Note: the PDK is modified. The flow below ran on ASAP7 with modified .lib files, in which the cells' delays, pin capacitances and power were randomly rescaled. The results are therefore not those of the original ASAP7. The other PDK files (.lef, .gds, wire RC) are unchanged.

$ cat config.mk
export PLATFORM = asap7
export DESIGN_NAME = dmem_port_arbiter
export DESIGN_NICKNAME = d
export VERILOG_FILES = /design/src/rtl/dmem_port_arbiter.sv
export SDC_FILE = /design/constraint.sdc
export NUM_CORES = 1
export LEC_CHECK = 0
export BUFFER_PORTS_ARGS = -buffer_cell BUFx2_ASAP7_75t_R
export CAP_MARGIN = 20
export CELL_PAD_IN_SITES_DETAIL_PLACEMENT = 0
export CELL_PAD_IN_SITES_GLOBAL_PLACEMENT = 1
export CORE_MARGIN = 1
export CORE_UTILIZATION = 21
export CORNER = TC
export CTS_CLUSTER_SIZE = 30
export DETAILED_ROUTE_END_ITERATION = 6
export GPL_TIMING_DRIVEN = 0
export PLACE_DENSITY_LB_ADDON = 0.1
export SLEW_MARGIN = 5
export SYNTH_ARGS = -nofsm -noshare
export SYNTH_HDL_FRONTEND = slang
export SYNTH_SLANG_ARGS = --single-unit
export TC_NLDM_LIB_FILES = /design/modified/asap7sc7p5t_AO_RVT_TT_nldm_211120.lib /design/modified/asap7sc7p5t_INVBUF_RVT_TT_nldm_220122.lib /design/modified/asap7sc7p5t_OA_RVT_TT_nldm_211120.lib /design/modified/asap7sc7p5t_SIMPLE_RVT_TT_nldm_211120.lib /design/modified/asap7sc7p5t_SEQ_RVT_TT_nldm_220123.lib
$ cat constraint.sdc
# times in ps, capacitances in fF
create_clock -name clk_i -period 500 [get_ports clk_i]
set_clock_uncertainty 15 [all_clocks]
set_input_delay 25 -clock clk_i [delete_from_list [all_inputs] [get_ports clk_i]]
set_output_delay 25 -clock clk_i [all_outputs]
set_load 0.5 [all_outputs]
$ cat src/rtl/dmem_port_arbiter.sv
// Round-robin arbiter sharing one data-memory port between the CPU LSU and a debug/loader master.
// Optional per-side stall and forced-slot counters are enabled with `define DMEM_ARB_STATS_EN.
module dmem_port_arbiter #(
    parameter int XLEN     = 32,
    parameter int ADDR_W   = 32,
    parameter int LOCK_MAX = 16
) (
    input  logic                clk_i,
    input  logic                rst_i,
    input  logic                cpu_req_i,
    input  logic                cpu_we_i,
    input  logic [XLEN/8-1:0]   cpu_be_i,
    input  logic [ADDR_W-1:0]   cpu_addr_i,
    input  logic [XLEN-1:0]     cpu_wdata_i,
    input  logic                dbg_req_i,
    input  logic                dbg_we_i,
    input  logic [XLEN/8-1:0]   dbg_be_i,
    input  logic [ADDR_W-1:0]   dbg_addr_i,
    input  logic [XLEN-1:0]     dbg_wdata_i,
    input  logic                dbg_lock_i,
    output logic                cpu_gnt_o,
    output logic                dbg_gnt_o,
    output logic                cpu_rvalid_o,
    output logic                dbg_rvalid_o,
    output logic [XLEN-1:0]     cpu_rdata_o,
    output logic [XLEN-1:0]     dbg_rdata_o,
    output logic                mem_req_o,
    output logic                mem_we_o,
    output logic [XLEN/8-1:0]   mem_be_o,
    output logic [ADDR_W-1:0]   mem_addr_o,
    output logic [XLEN-1:0]     mem_wdata_o,
    input  logic [XLEN-1:0]     mem_rdata_i
`ifdef DMEM_ARB_STATS_EN
    ,
    output logic [31:0]         cpu_stall_cnt_o,
    output logic [31:0]         dbg_stall_cnt_o,
    output logic [31:0]         force_cnt_o
`endif
);

    localparam int CNT_W = $clog2(LOCK_MAX + 1);
    localparam logic [CNT_W-1:0] CNT_MAX = CNT_W'(LOCK_MAX);

    typedef enum logic [1:0] {IDLE, RR, DBG_LOCK, FORCE_CPU} state_t;

    state_t           r_state, w_state_nxt;
    logic             r_rr_dbg, w_rr_dbg_nxt;
    logic [CNT_W-1:0] r_lock_cnt, w_lock_cnt_nxt;
    logic             r_rvld_cpu_p1, r_rvld_dbg_p1;
    logic             w_cpu_gnt, w_dbg_gnt;

    function automatic logic [CNT_W-1:0] lock_inc(input logic [CNT_W-1:0] v);
        return (v == CNT_MAX) ? v : v + CNT_W'(1);
    endfunction

    always_comb begin
        w_state_nxt    = r_state;
        w_rr_dbg_nxt   = r_rr_dbg;
        w_lock_cnt_nxt = r_lock_cnt;
        w_cpu_gnt      = 1'b0;
        w_dbg_gnt      = 1'b0;
        case (r_state)
            IDLE, RR: begin
                if (cpu_req_i && dbg_req_i) begin
                    w_cpu_gnt    = !r_rr_dbg;
                    w_dbg_gnt    = r_rr_dbg;
                    w_rr_dbg_nxt = !r_rr_dbg;
                end else begin
                    w_cpu_gnt = cpu_req_i;
                    w_dbg_gnt = dbg_req_i;
                end
                if (w_dbg_gnt && dbg_lock_i) begin
                    w_state_nxt    = DBG_LOCK;
                    w_lock_cnt_nxt = CNT_W'(1);
                end else if (w_cpu_gnt || w_dbg_gnt) begin
                    w_state_nxt = RR;
                end
            end
            DBG_LOCK: begin
                // A grant in the cycle the lock drops still counts toward the burst.
                w_dbg_gnt = dbg_req_i;
                if (w_dbg_gnt) w_lock_cnt_nxt = lock_inc(r_lock_cnt);
                if (!dbg_lock_i) begin
                    w_state_nxt    = RR;
                    w_rr_dbg_nxt   = 1'b0;
                    w_lock_cnt_nxt = '0;
                end else if (cpu_req_i && (w_lock_cnt_nxt == CNT_MAX)) begin
                    w_state_nxt = FORCE_CPU;
                end
            end
            FORCE_CPU: begin
                w_cpu_gnt = cpu_req_i;
                if (w_cpu_gnt) begin
                    w_lock_cnt_nxt = '0;
                    w_state_nxt    = dbg_lock_i ? DBG_LOCK : RR;
                end
            end
            default: w_state_nxt = IDLE;
        endcase
        // Grants are combinational, so hold them off while reset is asserted.
        if (!rst_i) begin
            w_cpu_gnt = 1'b0;
            w_dbg_gnt = 1'b0;
        end
    end

    always_ff @(posedge clk_i or negedge rst_i) begin
        if (!rst_i) begin
            r_state       <= IDLE;
            r_rr_dbg      <= 1'b0;
            r_lock_cnt    <= '0;
            r_rvld_cpu_p1 <= 1'b0;
            r_rvld_dbg_p1 <= 1'b0;
        end else begin
            r_state       <= w_state_nxt;
            r_rr_dbg      <= w_rr_dbg_nxt;
            r_lock_cnt    <= w_lock_cnt_nxt;
            r_rvld_cpu_p1 <= w_cpu_gnt && !cpu_we_i;
            r_rvld_dbg_p1 <= w_dbg_gnt && !dbg_we_i;
        end
    end

    assign cpu_gnt_o   = w_cpu_gnt;
    assign dbg_gnt_o   = w_dbg_gnt;
    assign mem_req_o   = w_cpu_gnt || w_dbg_gnt;
    assign mem_we_o    = (w_cpu_gnt && cpu_we_i) || (w_dbg_gnt && dbg_we_i);
    assign mem_be_o    = w_cpu_gnt ? cpu_be_i    : (w_dbg_gnt ? dbg_be_i    : '0);
    assign mem_addr_o  = w_cpu_gnt ? cpu_addr_i  : (w_dbg_gnt ? dbg_addr_i  : '0);
    assign mem_wdata_o = w_cpu_gnt ? cpu_wdata_i : (w_dbg_gnt ? dbg_wdata_i : '0);

    // p1: read data is steered to the side that owned the previous cycle's read grant.
    assign cpu_rvalid_o = r_rvld_cpu_p1;
    assign dbg_rvalid_o = r_rvld_dbg_p1;
    assign cpu_rdata_o  = r_rvld_cpu_p1 ? mem_rdata_i : '0;
    assign dbg_rdata_o  = r_rvld_dbg_p1 ? mem_rdata_i : '0;

`ifdef DMEM_ARB_STATS_EN
    logic [31:0] r_cpu_stall, r_dbg_stall, r_force;

    function automatic logic [31:0] sat_inc32(input logic [31:0] v);
        return (v == 32'hFFFF_FFFF) ? v : v + 32'd1;
    endfunction

    always_ff @(posedge clk_i or negedge rst_i) begin
        if (!rst_i) begin
            r_cpu_stall <= '0;
            r_dbg_stall <= '0;
            r_force     <= '0;
        end else begin
            if (cpu_req_i && !w_cpu_gnt) r_cpu_stall <= sat_inc32(r_cpu_stall);
            if (dbg_req_i && !w_dbg_gnt) r_dbg_stall <= sat_inc32(r_dbg_stall);
            if ((w_state_nxt == FORCE_CPU) && (r_state != FORCE_CPU)) r_force <= sat_inc32(r_force);
        end
    end

    assign cpu_stall_cnt_o = r_cpu_stall;
    assign dbg_stall_cnt_o = r_dbg_stall;
    assign force_cnt_o     = r_force;
`endif

endmodule
$ cat asap7_excerpts/config.mk
# Excerpt of asap7/config.mk
# A value set with ?= is a default, which the design's own settings replace.
export DONT_USE_CELLS          = *x1p*_ASAP7* *xp*_ASAP7*
export DONT_USE_CELLS          += SDF* ICG*
export IO_PLACER_H             ?= M4
export IO_PLACER_V             ?= M5
export PLACE_DENSITY ?= 0.60
export MIN_ROUTING_LAYER       ?= M2
export MIN_CLK_ROUTING_LAYER   ?= M4
export MAX_ROUTING_LAYER       ?= M7
$ cat asap7_excerpts/tech.lef
# Excerpt of asap7/lef/asap7_tech_1x_201209.lef
LAYER M2
  TYPE ROUTING ;
  DIRECTION HORIZONTAL ;
  WIDTH 0.018 ;
  PITCH 0.045 0.036 ;
END M2
LAYER M3
  TYPE ROUTING ;
  DIRECTION VERTICAL ;
  PITCH 0.036 ;
  WIDTH 0.018 ;
END M3
LAYER M4
  TYPE ROUTING ;
  DIRECTION HORIZONTAL ;
  PITCH 0.048 ;
  WIDTH 0.024 ;
END M4
LAYER M5
  TYPE ROUTING ;
  DIRECTION VERTICAL ;
  PITCH 0.048 ;
  WIDTH 0.024 ;
END M5
LAYER M6
  TYPE ROUTING ;
  DIRECTION HORIZONTAL ;
  PITCH 0.064 ;
  WIDTH 0.032 ;
END M6
LAYER M7
  TYPE ROUTING ;
  DIRECTION VERTICAL ;
  PITCH 0.064 ;
  WIDTH 0.032 ;
  TYPE ROUTING ;
  DIRECTION VERTICAL ;
END M7
# Excerpt of asap7/lef/asap7sc7p5t_28_R_1x_220121a.lef
SITE asap7sc7p5t
  CLASS CORE ;
  SIZE 0.054 BY 0.270 ;
END asap7sc7p5t
$ cat asap7_excerpts/setRC.tcl
# Excerpt of asap7/setRC.tcl
# kohm/um and fF/um, for estimates until the routed wires are extracted.
set_layer_rc -layer M2 -resistance 4.62311E-02 -capacitance 1.84542E-01
set_layer_rc -layer M3 -resistance 3.63251E-02 -capacitance 1.53955E-01
set_layer_rc -layer M4 -resistance 2.03083E-02 -capacitance 1.89434E-01
set_layer_rc -layer M5 -resistance 1.93005E-02 -capacitance 1.71593E-01
set_layer_rc -layer M6 -resistance 1.18619E-02 -capacitance 1.76146E-01
set_layer_rc -layer M7 -resistance 1.25311E-02 -capacitance 1.47030E-01
set_wire_rc -signal -resistance 3.23151E-02 -capacitance 1.73323E-01
set_wire_rc -clock -resistance 5.13971E-02 -capacitance 1.44549E-01
$ cat asap7_excerpts/modified/cells.lib
/* modified .lib (not the original values) */
/* Excerpt of the modified library that the flow read. Cells: for some kinds of gate, the type with
   the most total area after synthesis of the first run. It also covers part of the worst setup path
   after synthesis of the first run. Some of that path's arcs have their delay table, with only the
   index points near the path's slews and loads. Where several tables fit an arc's edges, the
   slowest sets its delay; tables that set no delay on this path are left out. The other tables are
   samples, cut to their first index points. Units and nominal conditions, the same in each file,
   are given once. Everything else is left out. */
/* /design/modified/asap7sc7p5t_AO_RVT_TT_nldm_211120.lib (modified) */
library (asap7sc7p5t_AO_RVT_TT_nldm_211120) {
  delay_model : table_lookup;
  capacitive_load_unit (1,ff);
  leakage_power_unit : "1pW";
  time_unit : "1ps";
  voltage_unit : "1V";
  nom_voltage : 0.7;
  lu_table_template (delay_template_7x7_x1) {
    variable_1 : input_net_transition;
    variable_2 : total_output_net_capacitance;
  }
  power_lut_template (power_template_7x7_x1) {
    variable_1 : input_transition_time;
    variable_2 : total_output_net_capacitance;
  }
  cell (AO21x1_ASAP7_75t_R) {
    area : 0.08748;
    pin (Y) {
      direction : output;
      function : "(A1 * A2) + (B)";
      max_capacitance : 46.08;
      timing () {
        related_pin : "B";
        timing_sense : positive_unate;
        timing_type : combinational;
        when : "(!A1 * A2)";
        cell_rise (delay_template_7x7_x1) {
          index_1 ("10, 20");
          index_2 ("0.72, 1.44");
          values ( \
            "23.1168, 27.7219", \
            "27.5397, 32.1588" \
          );
        }
      }
    }
    pin (A1) {
      direction : input;
      capacitance : 0.472621;
      rise_capacitance : 0.472621;
      fall_capacitance : 0.465357;
    }
    pin (A2) {
      direction : input;
      capacitance : 0.484517;
      rise_capacitance : 0.484517;
      fall_capacitance : 0.484168;
    }
    pin (B) {
      direction : input;
      capacitance : 0.485126;
      rise_capacitance : 0.479833;
      fall_capacitance : 0.485126;
    }
  }
  cell (AO22x2_ASAP7_75t_R) {
    area : 0.1458;
    leakage_power () {
      value : 157.658;
    }
    pin (Y) {
      direction : output;
      function : "(A1 * A2) + (B1 * B2)";
      max_capacitance : 92.16;
      timing () {
        related_pin : "B1";
        timing_sense : positive_unate;
        timing_type : combinational;
        when : "(!A1 * A2 * B2)";
        cell_rise (delay_template_7x7_x1) {
          index_1 ("10, 20, 40");
          index_2 ("1.44, 2.88, 5.76");
          values ( \
            "33.4906, 39.1429, 48.8172", \
            "36.8526, 42.4873, 52.1558", \
            "42.6794, 48.4225, 58.2018" \
          );
        }
      }
      internal_power () {
        related_pin : "B2";
        when : "(!A1 * !A2 * B1)";
        rise_power (power_template_7x7_x1) {
          index_1 ("5, 10, 20");
          index_2 ("1.44, 2.88");
          values ( \
            "0.299884, 0.314539", \
            "0.292891, 0.306553", \
            "0.276696, 0.290047" \
          );
        }
      }
    }
    pin (A1) {
      direction : input;
      capacitance : 0.433665;
      rise_capacitance : 0.433665;
      fall_capacitance : 0.432776;
    }
    pin (A2) {
      direction : input;
      capacitance : 0.474876;
      rise_capacitance : 0.469299;
      fall_capacitance : 0.474876;
    }
    pin (B1) {
      direction : input;
      capacitance : 0.464193;
      rise_capacitance : 0.464193;
      fall_capacitance : 0.457082;
    }
    pin (B2) {
      direction : input;
      capacitance : 0.497157;
      rise_capacitance : 0.497132;
      fall_capacitance : 0.497157;
    }
  }
}
/* /design/modified/asap7sc7p5t_INVBUF_RVT_TT_nldm_220122.lib (modified) */
library (asap7sc7p5t_INVBUF_RVT_TT_nldm_211120) {
  lu_table_template (delay_template_7x7_x1) {
    variable_1 : input_net_transition;
    variable_2 : total_output_net_capacitance;
  }
  cell (BUFx12f_ASAP7_75t_R) {
    area : 0.26244;
    pin (Y) {
      direction : output;
      function : "A";
      max_capacitance : 368.64;
      timing () {
        related_pin : "A";
        timing_sense : positive_unate;
        timing_type : combinational;
        cell_rise (delay_template_7x7_x1) {
          index_1 ("10, 20, 40");
          index_2 ("11.52, 23.04");
          values ( \
            "29.7114, 36.5537", \
            "34.6068, 41.4539", \
            "42.1076, 49.0933" \
          );
        }
      }
    }
    pin (A) {
      direction : input;
      capacitance : 2.71774;
      rise_capacitance : 2.71774;
      fall_capacitance : 2.71604;
    }
  }
  cell (BUFx2_ASAP7_75t_R) {
    area : 0.0729;
    leakage_power () {
      value : 115.962;
    }
    pin (Y) {
      direction : output;
      function : "A";
      max_capacitance : 92.16;
    }
    pin (A) {
      direction : input;
      capacitance : 0.619764;
      rise_capacitance : 0.619764;
      fall_capacitance : 0.619707;
    }
  }
  cell (BUFx6f_ASAP7_75t_R) {
    area : 0.1458;
    pin (Y) {
      direction : output;
      function : "A";
      max_capacitance : 184.32;
      timing () {
        related_pin : "A";
        timing_sense : positive_unate;
        timing_type : combinational;
        cell_rise (delay_template_7x7_x1) {
          index_1 ("10, 20, 40");
          index_2 ("2.88, 5.76");
          values ( \
            "24.9582, 28.6313", \
            "29.9828, 33.6409", \
            "37.5597, 41.3299" \
          );
        }
      }
    }
    pin (A) {
      direction : input;
      capacitance : 1.39533;
      rise_capacitance : 1.39396;
      fall_capacitance : 1.39533;
    }
  }
  cell (INVx1_ASAP7_75t_R) {
    area : 0.04374;
    leakage_power () {
      value : 39.9039;
    }
    pin (Y) {
      direction : output;
      function : "!A";
      max_capacitance : 46.08;
    }
    pin (A) {
      direction : input;
      capacitance : 0.650924;
      rise_capacitance : 0.650924;
      fall_capacitance : 0.650629;
    }
  }
  cell (INVx5_ASAP7_75t_R) {
    area : 0.10206;
    pin (Y) {
      direction : output;
      function : "!A";
      max_capacitance : 184.32;
      timing () {
        related_pin : "A";
        timing_sense : negative_unate;
        timing_type : combinational;
        cell_rise (delay_template_7x7_x1) {
          index_1 ("40, 80, 160");
          index_2 ("2.88, 5.76");
          values ( \
            "25.646, 34.0668", \
            "34.4588, 46.2363", \
            "46.4711, 62.5542" \
          );
        }
      }
    }
    pin (A) {
      direction : input;
      capacitance : 3.05286;
      rise_capacitance : 3.0523;
      fall_capacitance : 3.05286;
    }
  }
}
/* /design/modified/asap7sc7p5t_OA_RVT_TT_nldm_211120.lib (modified) */
library (asap7sc7p5t_OA_RVT_TT_nldm_211120) {
  lu_table_template (delay_template_7x7_x1) {
    variable_1 : input_net_transition;
    variable_2 : total_output_net_capacitance;
  }
  cell (OA21x2_ASAP7_75t_R) {
    area : 0.10206;
    leakage_power () {
      value : 147.592;
    }
    pin (Y) {
      direction : output;
      function : "(A1 * B) + (A2 * B)";
      max_capacitance : 92.16;
      timing () {
        related_pin : "A1";
        timing_sense : positive_unate;
        timing_type : combinational;
        cell_rise (delay_template_7x7_x1) {
          index_1 ("5, 10");
          index_2 ("1.44, 2.88, 5.76");
          values ( \
            "25.0315, 29.4081, 37.0044", \
            "26.8364, 31.21, 38.7969" \
          );
        }
      }
    }
    pin (A1) {
      direction : input;
      capacitance : 0.482575;
      rise_capacitance : 0.476016;
      fall_capacitance : 0.482575;
    }
    pin (A2) {
      direction : input;
      capacitance : 0.508855;
      rise_capacitance : 0.508014;
      fall_capacitance : 0.508855;
    }
    pin (B) {
      direction : input;
      capacitance : 0.498209;
      rise_capacitance : 0.498209;
      fall_capacitance : 0.491647;
    }
  }
}
/* /design/modified/asap7sc7p5t_SIMPLE_RVT_TT_nldm_211120.lib (modified) */
library (asap7sc7p5t_SIMPLE_RVT_TT_nldm_211120) {
  lu_table_template (delay_template_7x7_x1) {
    variable_1 : input_net_transition;
    variable_2 : total_output_net_capacitance;
  }
  power_lut_template (power_template_7x7_x1) {
    variable_1 : input_transition_time;
    variable_2 : total_output_net_capacitance;
  }
  cell (AND2x2_ASAP7_75t_R) {
    area : 0.08748;
    leakage_power () {
      value : 185.735;
    }
    pin (Y) {
      direction : output;
      function : "(A * B)";
      max_capacitance : 92.16;
      internal_power () {
        related_pin : "B";
        rise_power (power_template_7x7_x1) {
          index_1 ("5, 10, 20");
          index_2 ("1.44, 2.88");
          values ( \
            "0.182101, 0.190345", \
            "0.178584, 0.186737", \
            "0.172248, 0.17698" \
          );
        }
      }
    }
    pin (A) {
      direction : input;
      capacitance : 0.410827;
      rise_capacitance : 0.410827;
      fall_capacitance : 0.399588;
    }
    pin (B) {
      direction : input;
      capacitance : 0.447374;
      rise_capacitance : 0.447121;
      fall_capacitance : 0.447374;
    }
  }
  cell (AND3x2_ASAP7_75t_R) {
    area : 0.10206;
    pin (Y) {
      direction : output;
      function : "(A * B * C)";
      max_capacitance : 92.16;
      timing () {
        related_pin : "C";
        timing_sense : positive_unate;
        timing_type : combinational;
        cell_rise (delay_template_7x7_x1) {
          index_1 ("10, 20");
          index_2 ("1.44, 2.88");
          values ( \
            "41.847, 47.8544", \
            "44.344, 50.3394" \
          );
        }
      }
    }
    pin (A) {
      direction : input;
      capacitance : 0.501889;
      rise_capacitance : 0.500791;
      fall_capacitance : 0.501889;
    }
    pin (B) {
      direction : input;
      capacitance : 0.468184;
      rise_capacitance : 0.468184;
      fall_capacitance : 0.458464;
    }
    pin (C) {
      direction : input;
      capacitance : 0.496497;
      rise_capacitance : 0.496497;
      fall_capacitance : 0.486086;
    }
  }
  cell (NAND2x1_ASAP7_75t_R) {
    area : 0.08748;
    leakage_power () {
      value : 58.3907;
    }
    pin (Y) {
      direction : output;
      function : "(!A) + (!B)";
      max_capacitance : 46.08;
      timing () {
        related_pin : "A";
        timing_sense : negative_unate;
        timing_type : combinational;
        cell_rise (delay_template_7x7_x1) {
          index_1 ("5, 10");
          index_2 ("0.72, 1.44");
          values ( \
            "10.3771, 13.3413", \
            "12.0925, 15.154" \
          );
        }
      }
    }
    pin (A) {
      direction : input;
      capacitance : 1.14861;
      rise_capacitance : 1.14861;
      fall_capacitance : 1.10661;
    }
    pin (B) {
      direction : input;
      capacitance : 1.14878;
      rise_capacitance : 1.14706;
      fall_capacitance : 1.14878;
    }
  }
  cell (NOR2x1_ASAP7_75t_R) {
    area : 0.08748;
    leakage_power () {
      value : 93.5516;
    }
    pin (Y) {
      direction : output;
      function : "(!A * !B)";
      max_capacitance : 46.08;
      timing () {
        related_pin : "A";
        timing_sense : negative_unate;
        timing_type : combinational;
        cell_rise (delay_template_7x7_x1) {
          index_1 ("5, 10, 20");
          index_2 ("0.72, 1.44");
          values ( \
            "13.0096, 16.9424", \
            "15.1173, 19.0811", \
            "18.4636, 22.8743" \
          );
        }
      }
    }
    pin (A) {
      direction : input;
      capacitance : 1.04141;
      rise_capacitance : 1.00229;
      fall_capacitance : 1.04141;
    }
    pin (B) {
      direction : input;
      capacitance : 1.05787;
      rise_capacitance : 1.05787;
      fall_capacitance : 1.0553;
    }
  }
  cell (OR3x1_ASAP7_75t_R) {
    area : 0.08748;
    leakage_power () {
      value : 117.556;
    }
    pin (Y) {
      direction : output;
      function : "(A) + (B) + (C)";
      max_capacitance : 46.08;
      timing () {
        related_pin : "A";
        timing_sense : positive_unate;
        timing_type : combinational;
        cell_rise (delay_template_7x7_x1) {
          index_1 ("5, 10, 20");
          index_2 ("0.72, 1.44");
          values ( \
            "21.9528, 27.0022", \
            "24.7177, 29.7576", \
            "29.4614, 34.5135" \
          );
        }
      }
    }
    pin (A) {
      direction : input;
      capacitance : 0.449547;
      rise_capacitance : 0.449547;
      fall_capacitance : 0.447953;
    }
    pin (B) {
      direction : input;
      capacitance : 0.420327;
      rise_capacitance : 0.411725;
      fall_capacitance : 0.420327;
    }
    pin (C) {
      direction : input;
      capacitance : 0.420544;
      rise_capacitance : 0.411139;
      fall_capacitance : 0.420544;
    }
  }
  cell (TIEHIx1_ASAP7_75t_R) {
    area : 0.04374;
    leakage_power () {
      value : 0.552405;
    }
    pin (H) {
      direction : output;
      function : "1";
    }
  }
}
/* /design/modified/asap7sc7p5t_SEQ_RVT_TT_nldm_220123.lib (modified) */
library (asap7sc7p5t_SEQ_RVT_TT_nldm_220123) {
  lu_table_template (delay_template_7x7) {
    variable_1 : input_net_transition;
    variable_2 : total_output_net_capacitance;
  }
  power_lut_template (passive_power_template_7x1) {
    variable_1 : input_transition_time;
  }
  cell (DFFASRHQNx1_ASAP7_75t_R) {
    area : 0.37908;
    leakage_power () {
      value : 210.645;
    }
    pin (QN) {
      direction : output;
      function : "IQN";
      max_capacitance : 46.08;
      timing () {
        related_pin : "CLK";
        timing_sense : non_unate;
        timing_type : rising_edge;
        cell_fall (delay_template_7x7) {
          index_1 ("5, 10");
          index_2 ("5.76, 11.52");
          values ( \
            "115.323, 146.232", \
            "117.796, 148.711" \
          );
        }
      }
    }
    pin (CLK) {
      direction : input;
      capacitance : 0.509189;
      rise_capacitance : 0.509189;
      fall_capacitance : 0.507206;
      internal_power () {
        when : "(!D * !RESETN * !SETN * !QN)";
        rise_power (passive_power_template_7x1) {
          index_1 ("5, 10");
          values ( \
            "0.501986, 0.496523" \
          );
        }
      }
    }
    pin (D) {
      direction : input;
      capacitance : 0.617847;
      rise_capacitance : 0.617847;
      fall_capacitance : 0.614631;
    }
    pin (RESETN) {
      direction : input;
      capacitance : 0.813769;
      rise_capacitance : 0.813769;
      fall_capacitance : 0.811056;
    }
    pin (SETN) {
      direction : input;
      capacitance : 1.1874;
      rise_capacitance : 1.18496;
      fall_capacitance : 1.1874;
    }
    ff (IQN,IQNN) {
      clear : "!SETN";
      clocked_on : "CLK";
      next_state : "!D";
      preset : "!RESETN";
    }
  }
}
# results with the modified .lib
-- Yosys cells after proc, flatten, opt, wreduce, memory -nomap -nowiden
Index checks and enable logic that the tools add are counted.
- equality and inequality tests: 11
- muxes and demuxes: 33
- reductions and logical operators: 19
- add/sub/neg operators: 1
- operators with widths (cell ; count):
    32-bit 2-to-1 mux ; 6
    5-bit 2-to-1 mux ; 6
    5-bit one-hot mux with 3 select lines ; 1
    2-bit 2-to-1 mux ; 6
    5-bit == test, second input constant ; 2
    1-bit 2-to-1 mux ; 8
    4-bit 2-to-1 mux ; 2
    2-bit != test, second input constant ; 4
    1-bit logical AND ; 7
    3-bit != test, second input constant ; 2
    1-bit one-hot mux with 2 select lines ; 3
    2-bit one-hot mux with 3 select lines ; 1
    3-bit AND reduction ; 2
    5-bit by 1-bit adder with 5-bit output, second input constant ; 1
    2-bit == test, second input constant ; 2
    1-bit logical NOT ; 3
    1-bit logical OR ; 3
    2-bit by 1-bit == test with 1-bit output, second input constant ; 1
    2-bit logical NOT ; 1
    2-bit AND reduction ; 1
    2-bit nonzero test ; 1
    2-bit OR reduction ; 1
- bits in registers: 10
- bits of input ports: 175

-- Longest topological paths before layout
Gate-level depths: netlist of the first run.
- depth after elaboration: 9
- gate-level depth with buffers: 7
- gate-level depth less buffers: 5

-- Least setup slack after synthesis of the first run
OpenSTA, ideal clock, no wires.
- path kind: reg2out
- from: reg r_state[1]
- to: out mem_addr_o[0]
- data arrival time: 376.8 ps
- path buffers: 2
- path slack: 83.2 ps
- data required time: 460.0 ps
- cell stages (with the launch flop): 8
- cells stage by stage: DFFASRHQNx1 INVx5 AND2x4 AO21x1 AND3x2 BUFx12f BUFx6f AO22x2
- word-level cells in the longest chain between the ends: 6
- RTL lines (element ; RTL line ; RTL):
    from (decl) ; 46 ; state_t r_state, w_state_nxt;
    from (signal assigned) ; 115 ; r_state <= w_state_nxt;
    2-bit by 1-bit == test with 1-bit output / 2-bit logical NOT (equally long branches) ; 62 ; case (r_state)
    2-bit OR reduction ; 62 ;
    1-bit one-hot mux with 2 select lines ; 62 ;
    1-bit 2-to-1 mux ; 101 ; if (!rst_i) begin
    32-bit 2-to-1 mux ; 128 ; assign mem_addr_o = w_cpu_gnt ? cpu_addr_i : (w_dbg_gnt ? dbg_addr_i : '0);
    32-bit 2-to-1 mux (*) ; 128 ;
    to (decl) ; 30 ; output logic [ADDR_W-1:0] mem_addr_o,
Mark *: on every way between the ends. The rest lies on a longest branch, timed or not.

-- Final worst setup path of the first run
- from: reg r_state[1]
- to: out mem_addr_o[28]
The elaborated chain is that of the path after synthesis.

-- Use of the excerpt's cells after synthesis of the first run
- instances and area (cell ; count ; total area (µm²)):
    AO22x2 ; 68 ; 9.914
    AND2x2 ; 68 ; 5.949
    DFFASRHQNx1 ; 10 ; 3.791
    BUFx2 ; 14 ; 1.021
    BUFx6f ; 6 ; 0.875
    OA21x2 ; 7 ; 0.714
    AO21x1 ; 6 ; 0.525
    BUFx12f ; 2 ; 0.525
    OR3x1 ; 6 ; 0.525
    INVx1 ; 11 ; 0.481
    NAND2x1 ; 5 ; 0.437
    NOR2x1 ; 2 ; 0.175
    AND3x2 ; 1 ; 0.102
    INVx5 ; 1 ; 0.102
    TIEHIx1 ; 1 ; 0.044
    types not in the excerpt (14) ; 27 ; 2.989
    total ; 235 ; 28.169

-- Worst setup path after synthesis of the first run, arc by arc
OpenSTA, ideal clock, no wires.
- path kind: reg2out
- launch clock arrival: 0.0 ps
- arcs (cell ; pins ; edges ; input slew (ps) ; fanout ; output load (fF) ; arc delay (ps) ; output arrival (ps)):
    DFFASRHQNx1 ; CLK -> QN ; rise -> fall ; 0.0 ; 8 ; 6.88 ; 118.9 ; 118.9
    INVx5 ; A -> Y ; fall -> rise ; 90.6 ; 7 ; 4.66 ; 43.7 ; 162.5
    AND2x4 ; B -> Y ; rise -> rise ; 51.5 ; 2 ; 0.82 ; 39.1 ; 201.6
    AO21x1 ; B -> Y ; rise -> rise ; 12.7 ; 1 ; 0.50 ; 22.9 ; 224.5
    AND3x2 ; C -> Y ; rise -> rise ; 16.6 ; 1 ; 2.72 ; 48.8 ; 273.3
    BUFx12f ; A -> Y ; rise -> rise ; 28.8 ; 9 ; 11.81 ; 38.1 ; 311.4
    BUFx6f ; A -> Y ; rise -> rise ; 22.3 ; 10 ; 4.64 ; 33.1 ; 344.5
    AO22x2 ; B1 -> Y ; rise -> rise ; 17.4 ; 1 ; 0.50 ; 32.3 ; 376.8
- data arrival time: 376.8 ps
- data required time: 460.0 ps
- path slack: 83.2 ps

# results with the modified .lib
==> impl_metrics.py, run 1 <==
metrics = {
    "cells_and_area": {
        "utilization_pct": 43.07,
        "fin_area_um2": 56.18,
        "syn2layout_area_growth_pct": 99.43,
        "drive_gt1_share_pct": 88.11,
        "num-nets-final": 748,
        "fillers": 718,
        "antenna_cells": 0,
        "fin_cells": 656,
    },
    "pwr": {
        "power.leakage_uw": 0.05490,
        "power_density_nw_per_um2": 6228,
        "ir_drop_mv": 1.755,
    },
    "detailed_routing": {
        "wire_per_inst_um": 2.355,
        "wl_m2_um": 492,
        "routed_wirelength_mm": 1.545,
        "drc": 0,
        "wl_m3_um": 591,
        "vias": 3993,
        "dr.pass1.iters": 2,
        "m4_length_um": 227,
        "drt-initial-drc-count": 57,
        "detail-route-antenna-nets": 0,
        "top_layer_used": "M5",
        "drt-vias-per-instance": 6.087,
    },
    "timing": {
        "maxSlewHeadroom_pct": 71.03,
        "rsz0062_at_grt": "true",
        "finalSetupViolCount": 68,
        "hold_violations": 0,
        "worstMarginPinSlew_ps": 92.70,
        "layout_setup_ws_ps": -29.45,
        "fmax_ghz": 1.889,
        "final_max_slew_viol_count": 0,
        "finalCritPeriodShare_pct": 105.9,
        "min_period_ps": 529.5,
    },
    "yosys": {
        "syn_avg_cell_area_um2": 0.1199,
        "synth-seq-cells": 10,
        "synthTopCellsByCount": "AND2x2 (68), AO22x2 (68), BUFx2 (14)",
        "dominantRegCellSynth": "DFFASRHQNx1",
        "ys_warn_count": 1,
        "postSynth.asyncResetShare_pct": 100.0,
        "yosysSeqAreaShare_pct": 13.46,
        "synth_top_cell_by_area": "AO22x2",
        "synth_area_leaders": "AO22x2 (35%), AND2x2 (21%), DFFASRHQNx1 (13%)",
        "netlist_area_um2": 28.17,
        "ys_types": 29,
        "yosysTopAreaCellShare_pct": 35.20,
        "synthCells": 235,
    },
    "clock_network": {
        "clock_path_buffers": 2,
        "cts.clk_slew.worst_paths_ps": 26,
        "root_buffer": "BUFx4",
        "clock_latency_ps": 77,
        "cts_max_level": 1,
        "cts_buffers": 3,
        "cts_tree": "built",
        "clock_sinks": 10,
    },
    "grt": {
        "grt_pass1_vias": 3713,
        "grt_max_degree": 11,
        "grt_pass1_wl_mm": 2.139,
        "grt_overflow": 0,
        "grtUsageTotal_pct": 9.365,
    },
    "floorplan": {
        "die_area_um2": 184.4,
        "initial_utilization_pct": 21.60,
        "die_w_um": 13.58,
        "core_region_area_um2": 130.4,
        "pin_count": 313,
        "rows": 42,
        "die_h_um": 13.58,
    },
    "placement": {
        "hpwl_mm": 1.362,
        "dp.cells": 640,
        "numPortBuffers": 312,
        "gp_congestion": 0.6015,
        "dpl_cell_area_um2": 53.76,
        "place_ws_ps": 16.10,
    },
    "setup_path": {
        "worst-setup-path-type": "register to output pin",
        "crit_chain": "BUFx6f -> INVx8 -> AND2x4 -> AO21x1 -> AND3x4 -> BUFx12f -> BUFx6f -> AO22x2 -> BUFx2",
        "path_common_cell": "BUFx6f",
        "path_max_fanout": 10,
        "path_buf_inv": 5,
        "cp.arrival_ps": 489,
        "critPathCaptureType": "output pin",
        "critPathMaxStageDelay_ps": 89,
        "path_delay_family": "buffers and inverters",
        "cp.required_ps": 460,
        "reg2reg_slack_ps": 95,
        "slowest_stage": "DFFASRHQNx1",
        "worstSetupStartpointType": "register",
    },
    "worst_hold_path": {
        "hp-class": "input pin to register",
    },
    "status": {
        "violations": "negative setup slack",
        "outcome": "complete, but fails checks",
    },
    "flow_run": {
        "cap_viol_max_count": 0,
    },
}
-- layout by cell type, fill, tap and decap left out, drive strengths merged --
master,count
AO32,1
OAI21,4
DFFASRHQN,10
INV,12
AO22,70
AOI21,1
AND2,69
OAI22,1
NAND2,5
NOR2,2
AND4,4
AO221,1
AND5,2
OR4,1
TIEHI,10
OA21,7
AO21,6
OR3,6
BUF,353
AND3,3
OR2,4
-- worst register-to-register path, stage by stage (launching register included) --
cell	delay (ps)
DFFASRHQNx1	92
BUFx6f	47
NAND2x1	24
OR2x2	36
AND4x1	51
BUFx6f	43
BUFx6f	43
AND2x2	35
-- logic make-up (layout without fill, tap and decap cells) --
kind of cell	Yosys count	count (layout)	share of synthesized area, %
other	1	10	0.1553
buffers and inverters	37	365	11.80
DFF	10	10	13.46
AOI/OAI and AO/OA	91	91	44.05
and+or+nand+nor	96	96	30.54
-- timing repair --
item | 4_1_cts | 5_1_grt
resized for setup | 43 | 2
pin swaps | 7 | 4
setup buffers | 2 | 1
endpoints found under the setup margin | 72 | 71
hold buffers | 8 | 0
gates cloned | 2 | 0
hold endpoints to repair | 13 | 0
-- report_power, final --
| group | leakage [uW] | internal, uW | switching [uW] | total, uW |
|---|---|---|---|---|
| Sequential | 0.00115 | 58.4 | 11.5 | 69.9 |
| Combinational | 0.0532 | 171 | 80.3 | 251 |
| Clock | 0.000507 | 19.1 | 9.65 | 28.7 |
| Total | 0.0549 | 248 | 102 | 350 |
-- routing by layer --
metal | GRT usage, % | vias up
M2 | 18.09 | 1857
M4 | 5.339 | 213
M1 | - | 1521
M3 | 16.47 | 402
M6 | 0 | 0
M7 | 0 | -
M5 | 6.752 | 0
-- registers in the layout, summed over array words and instances (netlist names) --
signal / count
r_state: 2
r_rr_dbg: 1
dbg_rvalid_o: 1
cpu_rvalid_o: 1
r_lock_cnt: 5
-- worst paths after layout --
| kind | startpoint | end | cells after the start |
|---|---|---|---|
| setup / recovery | r_state[1] | mem_addr_o[28] | 9 |
| hold / removal | dbg_we_i | dbg_rvalid_o | 4 |
| setup reg to reg | r_state[1] | cpu_rvalid_o | 7 |
| hold reg to reg | r_lock_cnt[4] | r_lock_cnt[4] | 2 |
| max in group asynchronous | rst_i | r_rr_dbg | 4 |
| min in group asynchronous | rst_i | r_lock_cnt[3] | 4 |
-- stage by stage --
stage / setup TNS [ps] / total power (uW) / hold slack [ps]
global placement: 0 / 304.2 / 18.57
floorplan: 0 / 217.4 / -20.26
global route: -2703 / 362.7 / 2.213
detailed placement: 0 / 303.8 / 18.72
CTS: -1943 / 349.7 / 0.09118
finish: -1810 / 349.9 / 0.9461
-- cell type report --
type / instances / area [um2] / area share (%)
Clock buffer: 4 / 0.4811 / 0.8565
Multi-Input combinational cell: 187 / 21.13 / 37.61
Inverter: 12 / 0.6269 / 1.116
Tap cell: 84 / 2.449 / 4.360
Buffer: 24 / 3.018 / 5.372
Sequential cell: 10 / 3.791 / 6.748
Tie cell: 10 / 0.4374 / 0.7786
Timing Repair Buffer: 325 / 24.25 / 43.16
Note: power is estimated with default switching activity, not from simulation.
==> run 2, diff against run 1 <==
- CELL_PAD_IN_SITES_GLOBAL_PLACEMENT: 1 -> 2
- CORE_UTILIZATION: 21 -> 15
# results with the modified .lib
==> run 2 against run 1 <==
The run still ends with negative setup slack unresolved. First-iteration DRC count increased by 39%. Global-route usage decreased by 2.2 points. Sequential power increased by 3.1%. Final area about the same. Cell count increased by 2.4%. Sequential share of layout area about the same. Sequential cell count unchanged. Wire length increased by 2.1%. Clock power increased by 1%. Combinational power decreased by 2%. Worst hold slack improved by 3.8 ps. Critical endpoint is now mem_wdata_o[1].
==> impl_metrics.py, run 2 (synthesis results as in run 1) <==
metrics = {
    "detailed_routing": {
        "detail-route-antenna-nets": 0,
        "drc": 0,
        "dr.pass1.iters": 3,
        "drt-initial-drc-count": 79,
        "routed_wirelength_mm": 1.577,
        "drt-vias-per-instance": 5.818,
        "wire_per_inst_um": 2.347,
        "vias": 3910,
    },
    "status": {
        "outcome": "complete, but fails checks",
        "violations": "negative setup slack",
    },
    "setup_path": {
        "cp.required_ps": 460,
        "path_max_fanout": 10,
        "cp.arrival_ps": 503,
        "crit_start": "r_state[1]",
        "critPathCaptureType": "output pin",
        "r2r_start": "r_state[1]",
        "r2r_end": "dbg_rvalid_o",
        "reg2reg_slack_ps": 83,
        "worstSetupStartpointType": "register",
        "worst-setup-path-type": "register to output pin",
        "r2r_cells": 7,
    },
    "cells_and_area": {
        "max_flop_register": "r_lock_cnt",
        "fillers": 983,
        "final_common_cell": "BUFx2",
        "largest_reg_flops": 5,
        "top_regs": "r_lock_cnt x5, r_state x2",
        "antenna_cells": 0,
        "multiInputGateArea_um2": 21.01,
        "num-nets-final": 748,
        "drive_gt1_share_pct": 87.94,
        "final_cell_mix": "BUFx2 (315), AND2x2 (68), AO22x2 (68)",
        "utilization_pct": 30.44,
        "syn2layout_area_growth_pct": 99.32,
        "seqCellArea_um2": 3.791,
    },
    "timing": {
        "final_max_slew_viol_count": 0,
        "rsz0062_at_grt": "true",
        "hold_violations": 0,
        "layout_setup_ws_ps": -42.85,
        "min_period_ps": 542.9,
        "maxSlewHeadroom_pct": 69.70,
        "finalCritPeriodShare_pct": 108.6,
        "worstMarginPinSlew_ps": 96.96,
        "fmax_ghz": 1.842,
        "finalSetupViolCount": 70,
    },
    "worst_hold_path": {
        "min_path_cells": 4,
        "hp-start": "dbg_we_i",
        "hp-class": "input pin to register",
        "hold_path_end": "dbg_rvalid_o",
    },
    "pwr": {
        "ir_drop_mv": 1.584,
        "power.leakage_uw": 0.05376,
        "power.total_uw": 345.9,
        "power_density_nw_per_um2": 6160,
    },
    "clock_network": {
        "clock_latency_ps": 78,
        "cts_buffers": 3,
        "cts_max_level": 1,
        "cts.clk_slew.worst_paths_ps": 25,
        "root_buffer": "BUFx4",
        "cts_tree": "built",
        "clock_path_buffers": 2,
        "clock_sinks": 10,
    },
    "floorplan": {
        "initial_utilization_pct": 15.27,
        "die_h_um": 15.70,
        "pin_count": 313,
        "core_region_area_um2": 184.4,
        "die_area_um2": 246.6,
        "die_w_um": 15.70,
        "rows": 50,
    },
    "placement": {
        "hpwl_mm": 1.415,
        "gp_congestion": 0.5466,
        "numPortBuffers": 312,
    },
    "grt": {
        "grt_overflow": 0,
        "grt_max_degree": 11,
        "grt_pass1_wl_mm": 2.220,
        "grtUsageTotal_pct": 7.208,
        "grt_pass1_vias": 3795,
    },
    "flow_run": {
        "cap_viol_max_count": 0,
    },
}
## run 2: report_power, final
part,switching [uW],total (uW),internal (uW)
registers,13.6,72.1,58.4
logic,76.7,245,168
clock network,10.0,29.1,19.1
## run 2: worst max-delay path by stage
| stage | endpoint | slack (ps) |
|---|---|---|
| 2_1_floorplan | mem_addr_o[0] | 83 |
| 3_3_place_gp | mem_be_o[1] | 17 |
| 3_5_place_dp | mem_be_o[0] | 20 |
| 4_1_cts | mem_wdata_o[1] | -42 |
| 5_1_grt | mem_wdata_o[1] | -53 |
| 6_report | mem_wdata_o[1] | -43 |
## run 2: what timing repair did
item | in CTS | in global routing
resized for setup | 26 | 0
endpoints found under the setup margin | 72 | 72
endpoints found under the hold margin | 13 | 0
setup buffers | 4 | 1
hold buffers | 7 | 0
pin swaps | 0 | 1
## run 2: area by class of cell
type | count | share of cell area [%]
plain buffers | 25 | 5.479
clock buffers | 4 | 0.8569
inverters | 12 | 1.039
multi-input cells | 187 | 37.42
flip-flops and latches | 10 | 6.751
well taps | 100 | 5.193
tie cells | 10 | 0.7790
repair buffers | 324 | 42.48
## run 2: routing by layer
| metal | up-vias | share of wire [%] | track usage [%] | wire [um] |
|---|---|---|---|---|
| M4 | 203 | 15 | 4.858 | 233 |
| M2 | 1828 | 32 | 13.45 | 512 |
| M1 | 1521 | - | - | - |
| M6 | 0 | 0 | 0 | 0 |
| M7 | - | 0 | 0 | 0 |
| M3 | 356 | 37 | 12.20 | 584 |
| M5 | 2 | 16 | 5.483 | 246 |
## run 2: critical path: stages (launching register included)
cell         delay, ps
DFFASRHQNx1        126
INVx5               40
AND2x4              38
AO21x1              24
AND3x2              49
BUFx12f             38
BUFx6f              37
AO22x2              37
BUFx2               31
## run 2: through the flow
| stage | worst slack (ps) | instance area [um2] | hold WS, ps | TNS, ps | cells |
|---|---|---|---|---|---|
| after global placement | 16.66 | 54.22 | 19.51 | 0 | 656 |
| final | -42.85 | 56.15 | 4.713 | -2566 | 672 |
| after detailed placement | 19.97 | 54.22 | 20.31 | 0 | 656 |
| after floorplan | 83.21 | 28.56 | -20.26 | 0 | 244 |
| after CTS | -41.87 | 56.06 | 4.054 | -2671 | 671 |
| after global routing | -52.99 | 56.15 | 6.348 | -3363 | 672 |
==> run 3, diff against run 2 <==
--- a/config.mk
+++ b/config.mk
@@ -18,2 +18,3 @@
 export PLACE_DENSITY_LB_ADDON = 0.1
+export SKIP_LAST_GASP = 1
 export SLEW_MARGIN = 5
==> constraint.sdc (replaced) <==
# times in ps, capacitances in fF
create_clock -name clk_i -period 500 [get_ports clk_i]
set_clock_uncertainty 15 [all_clocks]
set_input_delay 75 -clock clk_i [delete_from_list [all_inputs] [get_ports clk_i]]
set_output_delay 75 -clock clk_i [all_outputs]
set_load 0.5 [all_outputs]
# results with the modified .lib
==> run 3 against run 2 <==
The run still ends with negative setup slack unresolved. Wire length is 0.51% lower. Sequential cell count stayed put. Critical endpoint is now mem_be_o[3]. Critical path depth stayed put.
==> impl_metrics.py, run 3 (synthesis results as in run 1) <==
metrics = {
    "clock_network": {
        "cts_tree": "built",
        "cts.clk_slew.worst_paths_ps": 28,
        "clock_sinks": 10,
        "clock_path_buffers": 2,
        "cts_buffers": 3,
        "cts_max_level": 1,
        "root_buffer": "BUFx4",
        "clock_latency_ps": 78,
    },
    "timing": {
        "final_max_slew_viol_count": 0,
        "layout_setup_ws_ps": -89.94,
        "finalSetupViolCount": 72,
        "maxSlewHeadroom_pct": 70.18,
        "rsz0062_at_grt": "true",
        "finalCritPeriodShare_pct": 118.0,
        "min_period_ps": 589.9,
        "hold_violations": 0,
        "worst_hold_slack_ps": 2.059,
        "worstMarginPinSlew_ps": 95.42,
        "fmax_ghz": 1.695,
    },
    "cells_and_area": {
        "multiInputGateArea_um2": 21.01,
        "max_flop_register": "r_lock_cnt",
        "final_cell_mix": "BUFx2 (321), AND2x2 (68), AO22x2 (68)",
        "syn2layout_area_growth_pct": 97.15,
        "top_regs": "r_lock_cnt x5, r_state x2",
        "drive_gt1_share_pct": 87.81,
        "utilization_pct": 30.11,
        "final_common_cell": "BUFx2",
        "fin_cells": 666,
        "fillers": 974,
        "antenna_cells": 0,
        "largest_reg_flops": 5,
        "num-nets-final": 742,
        "seqCellArea_um2": 3.791,
    },
    "placement": {
        "hpwl_mm": 1.415,
        "gp_congestion": 0.5466,
        "numPortBuffers": 312,
        "place_ws_ps": -30.03,
        "dp.cells": 656,
    },
    "pwr": {
        "switchingPower_uw": 99.53,
        "power.leakage_uw": 0.05293,
        "power_density_nw_per_um2": 6145,
        "seq_power_share_pct": 21.1,
        "swShare_pct": 29.17,
        "power.total_uw": 341.2,
        "p_int_uw": 241.7,
        "ir_drop_mv": 1.673,
        "pwr-share-comb_pct": 70.3,
        "clkPwrFrac_pct": 8.6,
    },
    "floorplan": {
        "rows": 50,
        "die_area_um2": 246.6,
        "die_w_um": 15.70,
        "die_h_um": 15.70,
        "initial_utilization_pct": 15.27,
        "core_region_area_um2": 184.4,
        "pin_count": 313,
    },
    "setup_path": {
        "cp.required_ps": 410,
        "cp.arrival_ps": 500,
        "critPathCaptureType": "output pin",
        "worstSetupStartpointType": "register",
        "path_max_fanout": 10,
        "worst-setup-path-type": "register to output pin",
    },
    "worst_hold_path": {
        "hp-class": "input pin to asynchronous set/reset pin",
    },
    "grt": {
        "grt_pass1_vias": 3748,
        "grt_pass1_wl_mm": 2.207,
        "grt_max_degree": 13,
        "grtUsageTotal_pct": 7.180,
        "grt_overflow": 0,
    },
    "status": {
        "violations": "negative setup slack",
        "outcome": "complete, but fails checks",
    },
    "detailed_routing": {
        "routed_wirelength_mm": 1.569,
        "vias": 3877,
        "dr.pass1.iters": 3,
        "drt-vias-per-instance": 5.821,
        "detail-route-antenna-nets": 0,
        "wire_per_inst_um": 2.356,
        "drt-initial-drc-count": 82,
        "drc": 0,
    },
    "flow_run": {
        "cap_viol_max_count": 0,
    },
}
run 3: worst max-delay path, cell delays in order, from the launching register on:
cell and delay [ps]:
DFFASRHQNx1 125, INVx5 39, AND2x4 38, AO21x1 25, AND3x2 49, BUFx12f 39
BUFx6f 37, AO22x2 35, BUFx2 31
run 3: layout make-up:
| cell class | instances | area share [%] |
|---|---|---|
| Tie cell | 10 | 0.7876 |
| Timing Repair Buffer | 318 | 41.87 |
| Sequential cell | 10 | 6.826 |
| Buffer | 25 | 5.513 |
| Inverter | 12 | 1.050 |
| Multi-Input combinational cell | 187 | 37.83 |
| Clock buffer | 4 | 0.8664 |
| Tap cell | 100 | 5.251 |
run 3: path summary, 6_finish.rpt:
path,depth (start not counted),slack (ps),from,to
worst max-delay path,8,-90,r_state[1],mem_be_o[3]
worst min-delay path,2,2,rst_i,r_rr_dbg
worst max register to register,7,81,r_state[1],dbg_rvalid_o
worst min register to register,1,72,r_rr_dbg,r_rr_dbg
max in group asynchronous,2,435,rst_i,r_lock_cnt[2]
min in group clk_i,3,24,cpu_req_i,r_rr_dbg
run 3: timing repair:
item,CTS,global route
endpoints found under the hold margin,10,0
setup buffers,4,1
endpoints found under the setup margin,72,72
gates resized for setup,14,0
hold buffers,1,0
pin swaps,0,0
run 3: layer usage:
layer | global-route usage [%] | vias to the layer above | routed length [um]
M1 | - | 1509 | -
M2 | 13.48 | 1813 | 512
M3 | 11.97 | 350 | 572
M4 | 4.778 | 203 | 228
M5 | 5.683 | 2 | 254
M6 | 0 | 0 | 0
M7 | 0 | - | 0
run 3: stage by stage:
stage          instance area (um2)  setup TNS, ps
6_report                     55.54          -6123
4_1_cts                      55.45          -6344
3_5_place_dp                 54.22          -1734
3_3_place_gp                 54.22          -1974
5_1_grt                      55.54          -7156
2_1_floorplan                28.56              0
run 3: power groups by stage:
| stage | Sequential (uW) | Combinational, uW | Clock, uW |
|---|---|---|---|
| global route | 73.0 | 251 | 30.5 |
| CTS | 72.3 | 240 | 29.9 |
| finish | 72.0 | 240 | 29.5 |
| global placement | 74.3 | 231 | 0 |
| floorplan | 72.1 | 145 | 0 |
| detailed placement | 73.9 | 231 | 0 |
